### src/rtl/cart_mem_responder_if.sv
// SDRAM-side single-beat req/ack bus used by cart_mem_responder.
// master: the responder (drives the request); slave: the SDRAM arbiter port.
interface cart_mem_responder_if #(
  parameter int unsigned ADDR_W = 25
) ();

  logic              mem_req;
  logic              mem_we;
  logic [ADDR_W-1:0] mem_addr;
  logic [7:0]        mem_wdata;
  logic              mem_ack;
  logic [7:0]        mem_rdata;

  modport master (
    output mem_req,
    output mem_we,
    output mem_addr,
    output mem_wdata,
    input  mem_ack,
    input  mem_rdata
  );

  modport slave (
    input  mem_req,
    input  mem_we,
    input  mem_addr,
    input  mem_wdata,
    output mem_ack,
    output mem_rdata
  );

endinterface

### src/rtl/cart_mem_responder.sv
// Memory-side responder for the 2600 cartridge mapper bus.
// Turns mapper ROM fetches and cart-RAM read/write strobes into single-beat
// req/ack SDRAM transactions and returns registered read data.
// Optional: define CART_MEM_LASTHIT_EN to retire repeated ROM fetches of the
// last completed address from a one-entry tag without touching SDRAM.
module cart_mem_responder #(
  parameter int unsigned       ADDR_W   = 25,
  parameter logic [ADDR_W-1:0] ROM_BASE = ADDR_W'(25'h0000000),
  parameter logic [ADDR_W-1:0] RAM_BASE = ADDR_W'(25'h0100000)
) (
  input  logic                        clk,
  input  logic                        reset_n,
  input  logic [18:0]                 rom_a,
  input  logic                        rom_read,
  output logic [7:0]                  rom_do,
  input  logic [17:0]                 cartram_addr,
  input  logic                        cartram_rd,
  input  logic                        cartram_wr,
  input  logic [7:0]                  cartram_wrdata,
  output logic [7:0]                  cartram_data,
  output logic                        busy,
  cart_mem_responder_if.master        mem
);

  localparam int unsigned ROM_AW = 19;
  localparam int unsigned RAM_AW = 18;
  localparam int unsigned DATA_W = 8;

  typedef enum logic [1:0] {
    IDLE,
    ROM_WAIT,
    RRD_WAIT,
    RWR_WAIT
  } state_t;

  state_t              state_q, state_d;

  logic                req_q, req_d;
  logic                we_q, we_d;
  logic [ADDR_W-1:0]   addr_q, addr_d;
  logic [DATA_W-1:0]   wdata_q, wdata_d;
  logic [DATA_W-1:0]   rom_do_q, rom_do_d;
  logic [DATA_W-1:0]   ram_do_q, ram_do_d;
  logic                busy_q, busy_d;

  // previous strobe/address samples for edge and change detection
  logic                rom_read_q;
  logic [ROM_AW-1:0]   rom_a_q;
  logic                ram_rd_q;
  logic [RAM_AW-1:0]   ram_addr_q;
  logic                ram_wr_q;

  // pending flags and their captures
  logic                rom_pend_q, rom_pend_d;
  logic [ROM_AW-1:0]   rom_cap_q, rom_cap_d;
  logic                rd_pend_q, rd_pend_d;
  logic [RAM_AW-1:0]   rd_cap_q, rd_cap_d;
  logic                wr_pend_q, wr_pend_d;
  logic [RAM_AW-1:0]   wr_cap_q, wr_cap_d;
  logic [DATA_W-1:0]   wr_dat_q, wr_dat_d;

  // address of the in-flight read, compared against the live address on ack
  logic [ROM_AW-1:0]   gnt_addr_q, gnt_addr_d;

  logic                rom_det, rd_det, wr_det;
  logic                rom_avail, rd_avail, wr_avail;
  logic [ROM_AW-1:0]   rom_sel;
  logic [RAM_AW-1:0]   rd_sel, wr_sel;
  logic [DATA_W-1:0]   wr_sel_dat;
  logic                rom_hit;

`ifdef CART_MEM_LASTHIT_EN
  logic                tag_vld_q, tag_vld_d;
  logic [ROM_AW-1:0]   tag_addr_q, tag_addr_d;
`endif

  assign mem.mem_req   = req_q;
  assign mem.mem_we    = we_q;
  assign mem.mem_addr  = addr_q;
  assign mem.mem_wdata = wdata_q;
  assign rom_do        = rom_do_q;
  assign cartram_data  = ram_do_q;
  assign busy          = busy_q;

  // request detection; a pending request or a fresh detection may be granted
  always_comb begin
    rom_det    = rom_read && (!rom_read_q || (rom_a != rom_a_q));
    rd_det     = cartram_rd && (!ram_rd_q || (cartram_addr != ram_addr_q));
    wr_det     = cartram_wr && !ram_wr_q;
    rom_avail  = rom_pend_q || rom_det;
    rd_avail   = rd_pend_q || rd_det;
    wr_avail   = wr_pend_q || wr_det;
    rom_sel    = rom_pend_q ? rom_cap_q : rom_a;
    rd_sel     = rd_pend_q ? rd_cap_q : cartram_addr;
    wr_sel     = wr_pend_q ? wr_cap_q : cartram_addr;
    wr_sel_dat = wr_pend_q ? wr_dat_q : cartram_wrdata;
`ifdef CART_MEM_LASTHIT_EN
    rom_hit    = tag_vld_q && (rom_sel == tag_addr_q);
`else
    rom_hit    = 1'b0;
`endif
  end

  // next-state, bus and pending-flag logic
  always_comb begin
    state_d    = state_q;
    req_d      = req_q;
    we_d       = we_q;
    addr_d     = addr_q;
    wdata_d    = wdata_q;
    rom_do_d   = rom_do_q;
    ram_do_d   = ram_do_q;
    rom_pend_d = rom_pend_q;
    rom_cap_d  = rom_cap_q;
    rd_pend_d  = rd_pend_q;
    rd_cap_d   = rd_cap_q;
    wr_pend_d  = wr_pend_q;
    wr_cap_d   = wr_cap_q;
    wr_dat_d   = wr_dat_q;
    gnt_addr_d = gnt_addr_q;
`ifdef CART_MEM_LASTHIT_EN
    tag_vld_d  = tag_vld_q;
    tag_addr_d = tag_addr_q;
`endif

    if (rom_det) begin
      rom_pend_d = 1'b1;
      rom_cap_d  = rom_a;
    end
    if (rd_det) begin
      rd_pend_d = 1'b1;
      rd_cap_d  = cartram_addr;
    end
    if (wr_det) begin
      wr_pend_d = 1'b1;
      wr_cap_d  = cartram_addr;
      wr_dat_d  = cartram_wrdata;
    end

    case (state_q)
      IDLE: begin
        // a same-kind detection alongside a granted pending entry stays queued
        if (wr_avail) begin
          state_d    = RWR_WAIT;
          req_d      = 1'b1;
          we_d       = 1'b1;
          addr_d     = RAM_BASE + ADDR_W'(wr_sel);
          wdata_d    = wr_sel_dat;
          gnt_addr_d = ROM_AW'(wr_sel);
          wr_pend_d  = wr_pend_q && wr_det;
        end else if (rd_avail) begin
          state_d    = RRD_WAIT;
          req_d      = 1'b1;
          we_d       = 1'b0;
          addr_d     = RAM_BASE + ADDR_W'(rd_sel);
          gnt_addr_d = ROM_AW'(rd_sel);
          rd_pend_d  = rd_pend_q && rd_det;
        end else if (rom_avail) begin
          rom_pend_d = rom_pend_q && rom_det;
          if (!rom_hit) begin
            state_d    = ROM_WAIT;
            req_d      = 1'b1;
            we_d       = 1'b0;
            addr_d     = ROM_BASE + ADDR_W'(rom_sel);
            gnt_addr_d = rom_sel;
          end
        end
      end

      ROM_WAIT: begin
        if (mem.mem_ack) begin
          state_d = IDLE;
          req_d   = 1'b0;
          we_d    = 1'b0;
          if (gnt_addr_q == rom_a) begin
            rom_do_d = mem.mem_rdata;
`ifdef CART_MEM_LASTHIT_EN
            tag_vld_d  = 1'b1;
            tag_addr_d = gnt_addr_q;
`endif
          end else begin
            // stale: the mapper moved on, refetch at the current address
            rom_pend_d = 1'b1;
            rom_cap_d  = rom_a;
          end
        end
      end

      RRD_WAIT: begin
        if (mem.mem_ack) begin
          state_d = IDLE;
          req_d   = 1'b0;
          we_d    = 1'b0;
          if (gnt_addr_q == {1'b0, cartram_addr}) begin
            ram_do_d = mem.mem_rdata;
          end else begin
            rd_pend_d = 1'b1;
            rd_cap_d  = cartram_addr;
          end
        end
      end

      RWR_WAIT: begin
        if (mem.mem_ack) begin
          state_d = IDLE;
          req_d   = 1'b0;
          we_d    = 1'b0;
        end
      end

      default: begin
        state_d = IDLE;
        req_d   = 1'b0;
        we_d    = 1'b0;
      end
    endcase

    busy_d = (state_d != IDLE);
  end

  // state and output registers with synchronous active-low reset
  always_ff @(posedge clk) begin
    if (!reset_n) begin
      state_q    <= IDLE;
      req_q      <= 1'b0;
      we_q       <= 1'b0;
      addr_q     <= '0;
      wdata_q    <= '0;
      rom_do_q   <= '0;
      ram_do_q   <= '0;
      busy_q     <= 1'b0;
      rom_read_q <= 1'b0;
      rom_a_q    <= '0;
      ram_rd_q   <= 1'b0;
      ram_addr_q <= '0;
      ram_wr_q   <= 1'b0;
      rom_pend_q <= 1'b0;
      rom_cap_q  <= '0;
      rd_pend_q  <= 1'b0;
      rd_cap_q   <= '0;
      wr_pend_q  <= 1'b0;
      wr_cap_q   <= '0;
      wr_dat_q   <= '0;
      gnt_addr_q <= '0;
`ifdef CART_MEM_LASTHIT_EN
      tag_vld_q  <= 1'b0;
      tag_addr_q <= '0;
`endif
    end else begin
      state_q    <= state_d;
      req_q      <= req_d;
      we_q       <= we_d;
      addr_q     <= addr_d;
      wdata_q    <= wdata_d;
      rom_do_q   <= rom_do_d;
      ram_do_q   <= ram_do_d;
      busy_q     <= busy_d;
      rom_read_q <= rom_read;
      rom_a_q    <= rom_a;
      ram_rd_q   <= cartram_rd;
      ram_addr_q <= cartram_addr;
      ram_wr_q   <= cartram_wr;
      rom_pend_q <= rom_pend_d;
      rom_cap_q  <= rom_cap_d;
      rd_pend_q  <= rd_pend_d;
      rd_cap_q   <= rd_cap_d;
      wr_pend_q  <= wr_pend_d;
      wr_cap_q   <= wr_cap_d;
      wr_dat_q   <= wr_dat_d;
      gnt_addr_q <= gnt_addr_d;
`ifdef CART_MEM_LASTHIT_EN
      tag_vld_q  <= tag_vld_d;
      tag_addr_q <= tag_addr_d;
`endif
    end
  end

endmodule

### src/flat_wrapper.sv
// flat-port wrapper written by rule: the top's interface ports become plain ports
module cart_mem_responder_flat 
#(
  parameter int unsigned       ADDR_W   = 25,
  parameter logic [ADDR_W-1:0] ROM_BASE = ADDR_W'(25'h0000000),
  parameter logic [ADDR_W-1:0] RAM_BASE = ADDR_W'(25'h0100000)
)
  (clk, reset_n, rom_a, rom_read, rom_do, cartram_addr, cartram_rd, cartram_wr, cartram_wrdata, cartram_data, busy, mem_mem_req, mem_mem_we, mem_mem_addr, mem_mem_wdata, mem_mem_ack, mem_mem_rdata);
  cart_mem_responder_if #(.ADDR_W(ADDR_W)) mem_i ();
  input  logic clk;
  input  logic reset_n;
  input  logic [18:0] rom_a;
  input  logic rom_read;
  output logic [7:0] rom_do;
  input  logic [17:0] cartram_addr;
  input  logic cartram_rd;
  input  logic cartram_wr;
  input  logic [7:0] cartram_wrdata;
  output logic [7:0] cartram_data;
  output logic busy;
  output wire logic [$bits(mem_i.mem_req)-1:0] mem_mem_req;
  output wire logic [$bits(mem_i.mem_we)-1:0] mem_mem_we;
  output wire logic [$bits(mem_i.mem_addr)-1:0] mem_mem_addr;
  output wire logic [$bits(mem_i.mem_wdata)-1:0] mem_mem_wdata;
  input wire logic [$bits(mem_i.mem_ack)-1:0] mem_mem_ack;
  input wire logic [$bits(mem_i.mem_rdata)-1:0] mem_mem_rdata;
  assign mem_mem_req = mem_i.mem_req;
  assign mem_mem_we = mem_i.mem_we;
  assign mem_mem_addr = mem_i.mem_addr;
  assign mem_mem_wdata = mem_i.mem_wdata;
  assign mem_i.mem_ack = mem_mem_ack;
  assign mem_i.mem_rdata = mem_mem_rdata;
  cart_mem_responder #(.ADDR_W(ADDR_W), .ROM_BASE(ROM_BASE), .RAM_BASE(RAM_BASE)) u_core (.clk(clk), .reset_n(reset_n), .rom_a(rom_a), .rom_read(rom_read), .rom_do(rom_do), .cartram_addr(cartram_addr), .cartram_rd(cartram_rd), .cartram_wr(cartram_wr), .cartram_wrdata(cartram_wrdata), .cartram_data(cartram_data), .busy(busy), .mem(mem_i));
endmodule
### config.mk
export PLATFORM = ihp-sg13g2
export DESIGN_NAME = cart_mem_responder_flat
export DESIGN_NICKNAME = d
export VERILOG_FILES = /design/src/rtl/cart_mem_responder_if.sv /design/src/rtl/cart_mem_responder.sv /design/src/flat_wrapper.sv
export SDC_FILE = /design/constraint.sdc
export NUM_CORES = 1
export LEC_CHECK = 0
export BUFFER_PORTS_ARGS = -buffer_cell sg13g2_buf_4
export CAP_MARGIN = 20
export CORE_MARGIN = 25
export CORE_UTILIZATION = 45
export CTS_CLUSTER_DIAMETER = 40
export DETAILED_ROUTE_END_ITERATION = 16
export PLACE_DENSITY = 0.65
export SLEW_MARGIN = 20
export SYNTH_ARGS = -nofsm -noshare
export SYNTH_HDL_FRONTEND = slang
export SYNTH_SLANG_ARGS = --single-unit
### constraint.sdc
create_clock -name clk -period 1.6 [get_ports clk]
set_input_delay 0.08 -clock clk [delete_from_list [all_inputs] [get_ports clk]]
set_output_delay 0.08 -clock clk [all_outputs]
set_load 0.03 [all_outputs]
# Yosys cells after proc, flatten, opt, wreduce, memory -nomap -nowiden
# Cells that the tools add are included.
[word_totals] register_bits=179 word_cells=103 out_inout_bits=52
[op_classes] reduce_logical=23 n_eq_ne=9 add_sub_neg=2 muxes=48
[ops] cell="19-bit 2-to-1 mux" n=8
[ops] cell="18-bit 2-to-1 mux" n=6
[ops] cell="25-bit 2-to-1 mux" n=3
[ops] cell="21-bit by 18-bit adder with 22-bit output (first input constant)" n=2
[ops] cell="1-bit 2-to-1 mux" n=21
[ops] cell="19-bit by 18-bit equality test with 1-bit output" n=1
[ops] cell="19-bit equality test" n=1
[ops] cell="19-bit != test" n=1
[ops] cell="18-bit != test" n=1
[ops] cell="2-bit 2-to-1 mux" n=4
[ops] cell="8-bit 2-to-1 mux" n=1
[ops] cell="1-bit case mux with 2 select lines" n=4
[ops] cell="1-bit logical AND" n=6
[ops] cell="2-bit AND reduction" n=3
[ops] cell="3-bit AND reduction" n=2
[ops] cell="1-bit logical OR" n=5
[ops] cell="2-bit equality test (second input constant)" n=2
[ops] cell="4-bit by 1-bit != test with 1-bit output (second input constant)" n=1
[ops] cell="2-bit case mux with 2 select lines" n=1
[ops] cell="1-bit zero test" n=3
[ops] cell="3-bit nonzero test" n=1
[ops] cell="3-bit OR reduction" n=1
[ops] cell="2-bit by 1-bit equality test with 1-bit output (second input constant)" n=1
[ops] cell="2-bit zero test" n=1
[ops] cell="2 further kinds" n=2

# Longest topological paths before layout
# Gate-level depths: netlist of the first run.
[depth] word_depth=9 mapped_depth=10 ltp_nobuf=6

# Worst setup path before layout of the first run
# OpenSTA, ideal clock, no wires.
[synth_path] path_kind="register to register" from="register u_core.gnt_addr_q[17]" to="register u_core.rd_cap_q[16]" arrival_ns=1.241 setup_slack_ns=0.233 path_buffers=2 setup_time_ns=0.126 synth_period_minus_slack_ns=1.367 path_stages_with_launch=9 cell_sequence="dfrbpq_1 > xor2_1 > or4_1 > nor4_2 > a21o_1 > buf_4 > buf_4 > nand3_1 > a21oi_1"
[synth_between] elab_chain_len=4
[synth_lines] item="start: declaration" line_no="cart_mem_responder.sv:63" text="logic [ROM_AW-1:0] gnt_addr_q, gnt_addr_d;"
[synth_lines] item="start signal: assignment" line_no="cart_mem_responder.sv:270" text="gnt_addr_q <= gnt_addr_d;"
[synth_lines] item="19-bit by 18-bit equality test with 1-bit output" line_no="cart_mem_responder.sv:194" text="if (gnt_addr_q == {1'b0, cartram_addr}) begin"
[synth_lines] item="18-bit 2-to-1 mux" line_no="cart_mem_responder.sv:194"
[synth_lines] item="18-bit 2-to-1 mux" line_no="cart_mem_responder.sv:190" text="if (mem.mem_ack) begin"
[synth_lines] item="18-bit 2-to-1 mux" line_no="cart_mem_responder.sv:140" text="case (state_q)"
[synth_lines] item="end signal: assignment" line_no="cart_mem_responder.sv:266" text="rd_cap_q <= rd_cap_d;"
[synth_lines] item="end: declaration" line_no="cart_mem_responder.sv:57" text="logic [RAM_AW-1:0] rd_cap_q, rd_cap_d;"
# Every way passes these cells.
# A chain may end at the register's enable or synchronous reset.

# Final worst setup path of the first run
[layout_path] from="register u_core.gnt_addr_q[0]" to="register u_core.rd_cap_q[3]"
# The elaborated chain is that of the path after synthesis.

==> out/qor.yml, run 1 <==
cts:
  clk_latency_ns: 0.38
  htree_levels: 5
  ctsLongestPathBuffers: 3
  cts-buffers-inserted: 49
  cts_tree: "built"
  path_clk_slew_ns: 0.03
  ctsRootBufferMaster: "buf_8"
  cts_sinks: 155
drt:
  drc: 0
  dr.first_iter.drc_count: 446
  routedWlPerCell_um: 26.2
  postRouteAntennaNets: 0
  vias_per_cell: 5.56
  firstDrtPassIters: 5
  via_count: 7186
  routed_wl_um: 33900
flow_run:
  maxCapViolations: 0
synth:
  ys_seq_area_share_pct: 49.3
  synth_cells: 895
  avgSynthCellArea_um2: 17.2
  ys.flop_type: "dfrbpq_1"
  yosys_warnings: 1
  synth_area_um2: 15400
  ys_types: 32
  synth_seq_cells: 155
critical_path:
  worst_setup_path_end_kind: "flip-flop"
  worst-path-buf-inv: 2
  critical_path.max_stage_delay_ns: 0.23
  start_kind: "flip-flop"
  cpMaxStageDelayCell: "dfrbpq_2"
  cp_max_fo: 7
  path_delay_family: "simple AND/OR/NAND/NOR gates"
  cp_cell_sequence: "xnor2_1 -> nand4_1 -> nor4_2 -> buf_1 -> a21oi_2 -> buf_2 -> o21ai_1 -> a21oi_1"
  cp.required_ns: 1.86
  arrival_ns: 1.75
  critical_path_class: "reg2reg"
floorplan:
  initial_core_util_pct: 46.1
  coreArea_um2: 33400
  die_w_um: 235
  dieHeight_um: 235
  dieArea_um2: 55300
  num_rows: 48
  ios: 111
  tap_cells: 0
layout:
  seq_area_um2: 7600
  drive_above_1_share_pct: 16.2
  fillers: 1732
  num_antenna_cells: 0
  area_growth_pct: 33.1
  nets: 1348
  final_area_um2: 20500
  multiInputGateArea_um2: 6320
global_routing:
  grt_max_degree: 17
  gr-total-overflow: 0
  grt_pass1_wl_um: 51700
  antenna_found_initial: 0
  grt_pass1_vias: 7481
  track_usage_pct: 8.15
timing:
  worst_slack_ns: 0.109
  hold_viol_final: 0
  slew_violations: 0
  post-route-period-util_pct: 93.2
  slew_headroom_pct: 87.5
  grt_setup_unrepaired: "yes"
  worst_slew_pin_slew_ns: 0.314
  fin_crit_ns: 1.49
  drv_fanout: 1
  finalClockSkew_ns: 0.0233
  setup_viol: 0
  clock.fmax_mhz: 671
placed_design:
  portBuffers: 105
  gp_congestion: 0.546
  placed_area_um2: 17700
  pre_cts_slack_ns: -0.0350
  dp_hpwl_um: 26000
power:
  peakVddDrop_mv: 8.36
  power_density_nw_per_um2: 583
  p_leak_nw: 959
  finalPower_mw: 12.0
status:
  violations: "max-fanout violations"
  status: "complete, but fails checks"
min_path:
  hp-class: "in2reg"
## cell families (layout without fill, tap and decap cells)
family / count (synthesis) / count (layout) / synth area share (%)
AO/OA/AOI/OAI: 216 / 216 / 14.4
other: 2 / 160 / 0.0942
multiplexers: 27 / 27 / 3.18
flip-flops: 155 / 155 / 49.3
buffers and inverters: 139 / 378 / 9.98
XOR/XNOR: 75 / 75 / 7.06
AND/OR/NAND/NOR: 281 / 281 / 16.1
## per-layer routing
metal   vias to the layer above  track usage (%)  routed length [um]  share of wire [%]
Metal4                        2            0.135                1090                3.2
Metal3                      170             13.1               15000                 44
Metal1                     3811                -                   -                  -
Metal5                        -                0                  48               0.14
Metal2                     3203             20.1               17800                 52
## where the power goes
part	switching, mW	internal [mW]
Combinational	0.956	0.884
Clock	1.35	2.97
Sequential	0.169	5.62
Total	2.48	9.48
## cells in the mapped netlist (all sizes together) (3+ instances only)
cell	count	area [um2]
xnor2	71	1030
nand3b	3	38.1
dfrbpq	155	7590
nor4	3	54.4
buf	113	1400
a22oi	19	206
nand4	21	229
and3	4	50.8
nor2	12	87.1
mux2	27	490
a21oi	111	1010
a221oi	37	537
nand2b	19	178
or4	3	43.5
and2	59	535
nand2	93	675
a21o	6	76.2
o21ai	43	390
nor2b	9	81.6
inv	26	142
xor2	4	58.1
nand3	41	372
nor3	11	99.8
## final timing paths
check                             from  slack [ns]            endpoint  depth (start not counted)
setup / recovery  u_core.gnt_addr_q[0]        0.11  u_core.rd_cap_q[3]                          8
hold / removal              cartram_wr        0.24     u_core.ram_wr_q                          3
setup reg to reg  u_core.gnt_addr_q[0]        0.11  u_core.rd_cap_q[3]                          8
hold reg to reg     u_core.wr_dat_q[7]        0.30  u_core.wr_dat_q[7]                          2
## cell usage in the layout, fill, tap and decap left out, drive strengths merged
| cell | count |
|---|---|
| buf | 285 |
| tiehi | 155 |
| dfrbpq | 155 |
| a21oi | 111 |
| nand2 | 93 |
| xnor2 | 71 |
| dlygate4sd3 | 62 |
| and2 | 59 |
| o21ai | 43 |
| nand3 | 41 |
| a221oi | 37 |
| inv | 31 |
| mux2 | 27 |
| nand4 | 21 |
| a22oi | 19 |
| nand2b | 19 |
| nor2 | 12 |
| nor3 | 11 |
| nor2b | 9 |
| a21o | 6 |
| tielo | 5 |
| xor2 | 4 |
| and3 | 4 |
| nand3b | 3 |
| or4 | 3 |
| nor4 | 3 |
| or2 | 2 |
| or3 | 1 |
## per-stage QoR
stage	std cells	utilization (%)	setup TNS [ns]	hold slack, ns
floorplan	1053	-	0	0.167
global placement	1161	52.9	0	0.247
detailed placement	1161	52.9	-0.157	0.251
CTS	1277	60.6	0	0.230
global route	1292	61.4	-0.152	0.190
finish	1292	61.4	0	0.243
## flip-flops by register name, summed over array words and instances, names as in the netlist, 2 cells and up
| signal | count |
|---|---|
| u_core.wr_dat_q | 8 |
| u_core.state_q | 2 |
| u_core.ram_addr_q | 18 |
| u_core.wr_cap_q | 18 |
| u_core.cartram_data | 8 |
| u_core.rom_do | 8 |
| u_core.rom_cap_q | 19 |
| u_core.mem.mem_wdata | 8 |
| u_core.rom_a_q | 19 |
| u_core.rd_cap_q | 18 |
| u_core.gnt_addr_q | 18 |
| u_core.mem.mem_addr | 2 |
## what timing repair did
action                                  CTS  global route
pin swaps                                 2            33
hold endpoints to repair                105             0
endpoints found under the setup margin   10            70
resized for setup                         4            26
hold buffers                             62             0
setup buffers                             0            16
## worst register-to-register path, stage by stage, from the launching register on
cell,delay (ns)
dfrbpq_2,0.23
xnor2_1,0.20
nand4_1,0.17
nor4_2,0.21
buf_1,0.12
a21oi_2,0.12
buf_2,0.15
o21ai_1,0.10
a21oi_1,0.08
## final cells by class
class                   count  area share, %
flip-flops and latches    155           37.0
multi-input cells         599           30.8
repair buffers            298           18.4
clock buffers              49           7.33
tie cells                 160           5.66
inverters                  26          0.690
clock inverters             5          0.133
Note: power is estimated with default switching activity, not from simulation.
==> inputs of run 2 (changes only) <==
--- a/config.mk
+++ b/config.mk
@@ -5,10 +5,12 @@
 export SDC_FILE = /design/constraint.sdc
 export NUM_CORES = 1
 export LEC_CHECK = 0
+export ABC_AREA = 1
 export BUFFER_PORTS_ARGS = -buffer_cell sg13g2_buf_4
 export CAP_MARGIN = 20
 export CORE_MARGIN = 25
 export CORE_UTILIZATION = 45
+export CTS_BUF_LIST = sg13g2_buf_4 sg13g2_buf_8 sg13g2_buf_16
 export CTS_CLUSTER_DIAMETER = 40
 export DETAILED_ROUTE_END_ITERATION = 16
 export PLACE_DENSITY = 0.65
==> out/qor.yml, run 2 <==
status:
  status: "complete, but fails checks"
  violations: "max-fanout violations"
floorplan:
  initial_core_util_pct: 46.4  # +0.30 points
  dieArea_um2: 55800  # +0.93%
  ios: 111  # unchanged
  num_rows: 48  # unchanged
  die_w_um: 236  # +0.46%
  coreArea_um2: 33600  # +0.52%
  dieHeight_um: 236  # +0.46%
  tap_cells: 0  # unchanged
timing:
  slew_violations: 0  # unchanged
  clock.fmax_mhz: 666  # -0.77%
  worst_slack_ns: 0.0974  # -0.0115 ns
  drv_fanout: 1  # unchanged
  grt_setup_unrepaired: "yes"
  fin_crit_ns: 1.50  # +0.0115 ns
  post-route-period-util_pct: 93.9  # +0.72 points
  worst_slew_pin_slew_ns: 0.319  # +0.00515 ns
  slew_headroom_pct: 87.3  # -0.21 points
  hold_viol_final: 0  # unchanged
  finalClockSkew_ns: 0.00583  # -0.0175 ns
  tns_ns: 0  # unchanged
  setup_viol: 0  # unchanged
synth:
  muxShareOfSynthArea_pct: 0  # -3.2 points
  ys_top_cells_by_area: "dfrbpq_1, nand2_1, nor2_1"
  synth_xor_area_share_pct: 3.26  # -3.8 points
  synth_top_cell_by_area: "dfrbpq_1"
  synth_area_um2: 15600  # +1.2%
  avgSynthCellArea_um2: 13.8  # -20%
  synth_cells: 1130  # +26%
  synth_seq_cells: 155  # unchanged
  synth-simple-area-share_pct: 25.9  # +9.8 points
  ys_top_cells_by_count: "nand2_1, nor2_1, dfrbpq_1, inv_1, a21oi_1"
  synth_compound_area_share_pct: 12.2  # -2.2 points
  ys_seq_area_share_pct: 48.7  # -0.57 points
  yosys_warnings: 1  # unchanged
  synth_comb_area_leader: "simple AND/OR/NAND/NOR gates"
  synth.most_common_cell: "nand2_1"
  synth_top_area_share_pct: 48.7  # -0.57 points
  ys.flop_type: "dfrbpq_1"
  ys_types: 26  # -19%
power:
  power_density_nw_per_um2: 574  # -1.5%
  power.internal_mw: 9.48  # about the same
  p_switching_mw: 2.67  # +7.9%
  p_comb_share_pct: 16.7  # +1.3 points
  peakVddDrop_mv: 14.3  # +71%
  p_leak_nw: 914  # -4.6%
  pwr-share-seq_pct: 47.8  # -0.6 points
  power_switching_share_pct: 22.0  # +1.3 points
  clockPowerShare_pct: 35.5  # -0.7 points
layout:
  top_regs: "u_core.rom_a_q: 19 flops, u_core.rom_cap_q: 19 flops"
  drive_above_1_share_pct: 15.1  # -1.1 points
  num_antenna_cells: 0  # unchanged
  nets: 1610  # +19%
  area_growth_pct: 35.8
  final_common_cell: "nand2_1"
  mostFrequentLayoutCells: "nand2_1, nor2_1, tiehi"
  fillers: 1795  # +3.6%
critical_path:
  rrSetupSlack_ns: 0.1  # about the same
  start_kind: "primary input"
  r2r_cells: 12  # +4
  cp_max_fo: 7  # unchanged
  worst_setup_path_end_kind: "flip-flop"
  arrival_ns: 1.76  # about the same
  critical_path_class: "in2reg"
  timing.rr.start: "u_core.gnt_addr_q[8]"
  r2r_end: "u_core.rom_cap_q[6]"
  cp.required_ns: 1.85  # about the same
drt:
  via_count: 8075  # +12%
  top_layer_used: "Metal4"
  wl_metal3_um: 15800  # +5.1%
  wirelength_metal2_um: 19900  # +12%
  dr.first_iter.drc_count: 383  # -14%
  vias_per_cell: 5.20  # -6.6%
  postRouteAntennaNets: 0  # unchanged
  firstDrtPassIters: 5  # unchanged
  routedWlPerCell_um: 23.6  # -10%
  drc: 0  # unchanged
  routed_wl_um: 36700  # +8.2%
  metal4_length_um: 1020  # -6.7%
flow_run:
  maxCapViolations: 0  # unchanged
placed_design:
  dp_hpwl_um: 29400  # +13%
  gp_congestion: 0.513  # -6.1%
  portBuffers: 105  # unchanged
  pre_cts_slack_ns: 0.0481  # +0.0831 ns
cts:
  cts_tree: "built"
  ctsLongestPathBuffers: 3  # unchanged
  htree_levels: 5  # unchanged
  cts_sinks: 155  # unchanged
  cts-buffers-inserted: 49  # unchanged
  post-cts-setup-buffers: 0  # unchanged
  clk_latency_ns: 0.37  # about the same
  path_clk_slew_ns: 0.03  # about the same
  ctsRootBufferMaster: "buf_8"
global_routing:
  grt_pass1_vias: 8100  # +8.3%
  antenna_found_initial: 0  # unchanged
  grt_pass1_wl_um: 55900  # +8.1%
  track_usage_pct: 8.85  # +0.70 points
  grt_max_degree: 17  # unchanged
  gr-total-overflow: 0  # unchanged
min_path:
  hp-class: "in2reg"
  timing.hold.worst_path_depth: 4  # +1
  hold_path_startpoint: "rom_read"
  hold_end: "u_core.rom_read_q"
==> run 2: cell types whose count changed in the layout (fill, tap and decap cells not counted), sizes merged, moves of 16 or more <==
cell	change
nor2	+159
nor2b	+18
nor3	+16
nand4	-18
o21ai	+38
xnor2	-55
a221oi	-36
inv	+124
nand3	+20
and2	-59
mux2	-27
nand2	+117
==> run 2: worst max-delay path by stage <==
| stage | from | to | slack [ns] | depth (start not counted) |
|---|---|---|---|---|
| floorplan | u_core.gnt_addr_q[2] | u_core.rom_cap_q[17] | 0.30 | 11 |
| global placement | cartram_addr[4] | u_core.gnt_addr_q[16] | 0.04 | 16 |
| detailed placement | cartram_addr[4] | u_core.gnt_addr_q[16] | 0.05 | 16 |
| CTS | u_core.ram_addr_q[15] | u_core.gnt_addr_q[16] | 0.04 | 15 |
| global route | u_core.ram_addr_q[11] | u_core.gnt_addr_q[6] | -0.01 | 15 |
| finish | cartram_addr[16] | u_core.gnt_addr_q[3] | 0.1 | 17 |
==> run 2: worst max-delay path, stage by stage <==
cell	delay [ns]
dlygate4sd3_1	0.35
buf_4	0.12
inv_2	0.07
nand2_1	0.05
nand2_1	0.06
nor2_1	0.08
nand3_1	0.09
nor2_1	0.10
nand2_2	0.09
nand2_2	0.09
nand3_1	0.13
nand2_2	0.09
nand2_2	0.10
buf_2	0.14
nand2_2	0.04
nor2b_1	0.05
nor2_2	0.05
==> run 2: cell type report <==
cell class | count | area, um2 | area share [%]
clock inverters | 5 | 27.2 | 0.129
clock buffers | 49 | 1500 | 7.10
flip-flops and latches | 155 | 7600 | 35.9
repair buffers | 285 | 3550 | 16.8
tie cells | 160 | 1160 | 5.48
inverters | 150 | 836 | 3.95
multi-input cells | 750 | 6500 | 30.7
==> run 2: kinds of logic after synthesis <==
group	count (synthesis)
simple gates	507
xor+xnor	35
compound gates	208
buf+inv	223
other cells	2
flops	155
==> run 2: power by group through the flow <==
stage / Clock [mW] / Combinational [mW] / Sequential (mW)
floorplan: 0 / 1.04 / 5.93
global placement: 0 / 1.86 / 5.84
detailed placement: 0 / 1.87 / 5.85
CTS: 4.36 / 1.97 / 5.81
global route: 4.53 / 2.23 / 5.83
finish: 4.32 / 2.02 / 5.81
==> run 2: metal layers <==
| metal | vias up | track usage, % |
|---|---|---|
| Metal5 | - | 0 |
| Metal4 | 0 | 0.110 |
| Metal3 | 159 | 13.8 |
| Metal2 | 3557 | 22.5 |
| Metal1 | 4359 | - |
==> run 2: metrics by stage <==
stage          area, um2  hold slack (ns)  power (mW)  std cells  utilization [%]
5_1_grt            21200            0.212        12.6       1554             63.0
3_5_place_dp       18600            0.231        7.71       1442             55.2
2_1_floorplan      16700            0.159        6.97       1288                -
3_3_place_gp       18600            0.228        7.70       1442             55.2
6_report           21200            0.237        12.2       1554             63.0
4_1_cts            21000            0.212        12.1       1554             62.6
==> run 2: what timing repair did <==
action / in CTS / in global routing
resized for setup: 0 / 25
hold endpoints to repair: 118 / 0
endpoints found under the setup margin: 0 / 58
hold buffers: 58 / 0
==> inputs of run 3 (changes only) <==
--- a/config.mk
+++ b/config.mk
@@ -13,7 +13,8 @@
 export CTS_BUF_LIST = sg13g2_buf_4 sg13g2_buf_8 sg13g2_buf_16
 export CTS_CLUSTER_DIAMETER = 40
 export DETAILED_ROUTE_END_ITERATION = 16
-export PLACE_DENSITY = 0.65
+export GPL_TIMING_DRIVEN = 0
+export PLACE_DENSITY = 0.7
 export SLEW_MARGIN = 20
 export SYNTH_ARGS = -nofsm -noshare
 export SYNTH_HDL_FRONTEND = slang
==> out/qor.yml, run 3 (synthesis results as in run 2) <==
status:
  status: "complete, but fails checks"
  violations: "max-fanout violations"
timing:
  slew_headroom_pct: 88.2  # +0.91 points
  holdWs_ns: 0.0207  # -0.216 ns
  fin_crit_ns: 1.54  # +0.0390 ns
  drv_fanout: 1  # unchanged
  hold_viol_final: 0  # unchanged
  slew_violations: 0  # unchanged
  finalClockSkew_ns: 0.00506  # -0.000770 ns
  grt_setup_unrepaired: "yes"
  clock.fmax_mhz: 649  # -2.5%
  worst_slack_ns: 0.0585  # -0.0390 ns
  tns_ns: 0  # unchanged
  post-route-period-util_pct: 96.3  # +2.4 points
  worst_slew_pin_slew_ns: 0.296  # -0.0227 ns
  setup_viol: 0  # unchanged
floorplan:
  initial_core_util_pct: 46.4  # unchanged
  dieArea_um2: 55800  # unchanged
  die_w_um: 236  # unchanged
  num_rows: 48  # unchanged
  tap_cells: 0  # unchanged
  dieHeight_um: 236  # unchanged
  ios: 111  # unchanged
  coreArea_um2: 33600  # unchanged
global_routing:
  grt_pass1_wl_um: 60100  # +7.6%
  grt_pass1_vias: 8618  # +6.4%
  grt_max_degree: 17  # unchanged
  antenna_found_initial: 0  # unchanged
  track_usage_pct: 9.56  # +0.70 points
  gr-total-overflow: 0  # unchanged
layout:
  fin_util_pct: 65.2  # +2.2 points
  final_common_cell: "nand2_1"
  multiInputGateArea_um2: 6620  # +1.8%
  area_growth_pct: 40.5
  drive_above_1_share_pct: 18.7  # +3.6 points
  mostFrequentLayoutCells: "nand2_1, tiehi, nor2_1"
  fillers: 1698  # -5.4%
  num_antenna_cells: 0  # unchanged
  top_regs: "u_core.rom_a_q: 19 flops, u_core.rom_cap_q: 19 flops"
  nets: 1641  # +1.9%
  seq_area_um2: 7620  # +0.38%
power:
  p_leak_nw: 893  # -2.3%
  power_density_nw_per_um2: 564  # -1.8%
  peakVddDrop_mv: 17.4  # +21%
cts:
  clk_latency_ns: 0.37  # about the same
  ctsRootBufferMaster: "buf_8"
  ctsLongestPathBuffers: 3  # unchanged
  htree_levels: 5  # unchanged
  cts_tree: "built"
  cts-buffers-inserted: 49  # unchanged
  cts_sinks: 155  # unchanged
  path_clk_slew_ns: 0.03  # about the same
critical_path:
  arrival_ns: 1.78  # +0.02 ns
  critical_path_class: "reg2reg"
  cp-startpoint: "u_core.gnt_addr_q[14]"
  start_kind: "flip-flop"
  cp_max_fo: 8  # +1
  worst_setup_path_end_kind: "flip-flop"
  r2r_cells: 12  # unchanged
  rrSetupSlack_ns: 0.06  # -0.04 ns
  crit_path_end: "u_core.rom_cap_q[9]"
  r2r_end: "u_core.rom_cap_q[9]"
  cp.required_ns: 1.84  # about the same
  timing.rr.start: "u_core.gnt_addr_q[14]"
drt:
  dr.first_iter.drc_count: 574  # +50%
  routedWlPerCell_um: 25.4  # +7.7%
  drc: 0  # unchanged
  metal4_length_um: 2270  # +120%
  vias_per_cell: 5.35  # +2.9%
  postRouteAntennaNets: 0  # unchanged
  via_count: 8479  # +5.0%
  routed_wl_um: 40300  # +9.8%
  wirelength_metal2_um: 20800  # +4.2%
  firstDrtPassIters: 4  # -1
  wl_metal3_um: 17300  # +9.6%
placed_design:
  pre_cts_slack_ns: -0.523  # -0.571 ns
  dp_hpwl_um: 30600  # +4.1%
  portBuffers: 97  # -7.6%
  gp_congestion: 0.519  # +1.1%
flow_run:
  maxCapViolations: 0  # unchanged
min_path:
  hp-class: "in2reg"
==> run 3: changes by cell type in the layout (fill, tap and decap cells not counted), moves of 6 or more <==
cell	delta
buf_16	+6
buf_8	+9
dfrbpq_2	+16
nand2_1	-7
nor2_2	+9
dfrbpq_1	-16
inv_2	+7
buf_1	+20
inv_1	-9
nand2_2	+7
nor2_1	-9
==> run 3: repair_timing <==
item,CTS,global route
resized for setup,62,63
hold buffers,57,0
endpoints found under the setup margin,73,72
hold endpoints to repair,119,0
setup buffers,14,20
pin swaps,9,21
==> run 3: cell type report <==
class                   count  share of cell area, %
flip-flops and latches    155                   34.8
tie cells                 160                   5.30
repair buffers            245                   15.4
multi-input cells         750                   30.2
plain buffers              71                   3.48
clock buffers              49                   6.86
inverters                 150                   3.92
clock inverters             5                  0.124
==> run 3: report_power, final <==
part | switching (mW) | total, mW | internal, mW
Combinational | 1.24 | 2.20 | 0.957
Sequential | 0.184 | 5.86 | 5.67
Clock | 1.33 | 4.30 | 2.97
==> run 3: worst min path at each step <==
stage | from | to | slack, ns | depth (start not counted)
2_1_floorplan | cartram_addr[10] | u_core.ram_addr_q[10] | 0.16 | 2
3_3_place_gp | cartram_wr | u_core.ram_wr_q | 0.23 | 3
3_5_place_dp | cartram_wr | u_core.ram_wr_q | 0.23 | 3
4_1_cts | cartram_addr[2] | u_core.wr_cap_q[2] | 0.005 | 5
5_1_grt | cartram_addr[2] | u_core.wr_cap_q[2] | 0.02 | 5
6_report | cartram_addr[2] | u_core.wr_cap_q[2] | 0.02 | 5
==> run 3: through the flow <==
step / power, mW / instance area, um2 / std cells
floorplan: 6.97 / 16700 / 1288
global route: 12.8 / 21900 / 1585
CTS: 12.2 / 21400 / 1568
detailed placement: 7.74 / 18600 / 1443
global placement: 7.64 / 18200 / 1385
finish: 12.4 / 21900 / 1585
==> run 3: worst max-delay path: stages, from the launching register on <==
cell	delay (ns)
dfrbpq_2	0.22
xnor2_1	0.11
nand4_1	0.16
nor4_2	0.16
buf_2	0.14
nand2_2	0.07
nand2_2	0.04
nand2_2	0.07
buf_8	0.09
buf_16	0.07
buf_2	0.10
buf_8	0.10
a21oi_1	0.08
==> run 3: metal layers <==
layer | share of wire, % | GRT usage [%]
Metal2 | 52 | 23.9
Metal3 | 43 | 14.8
Metal4 | 5.6 | 0.544
Metal5 | 0 | 0
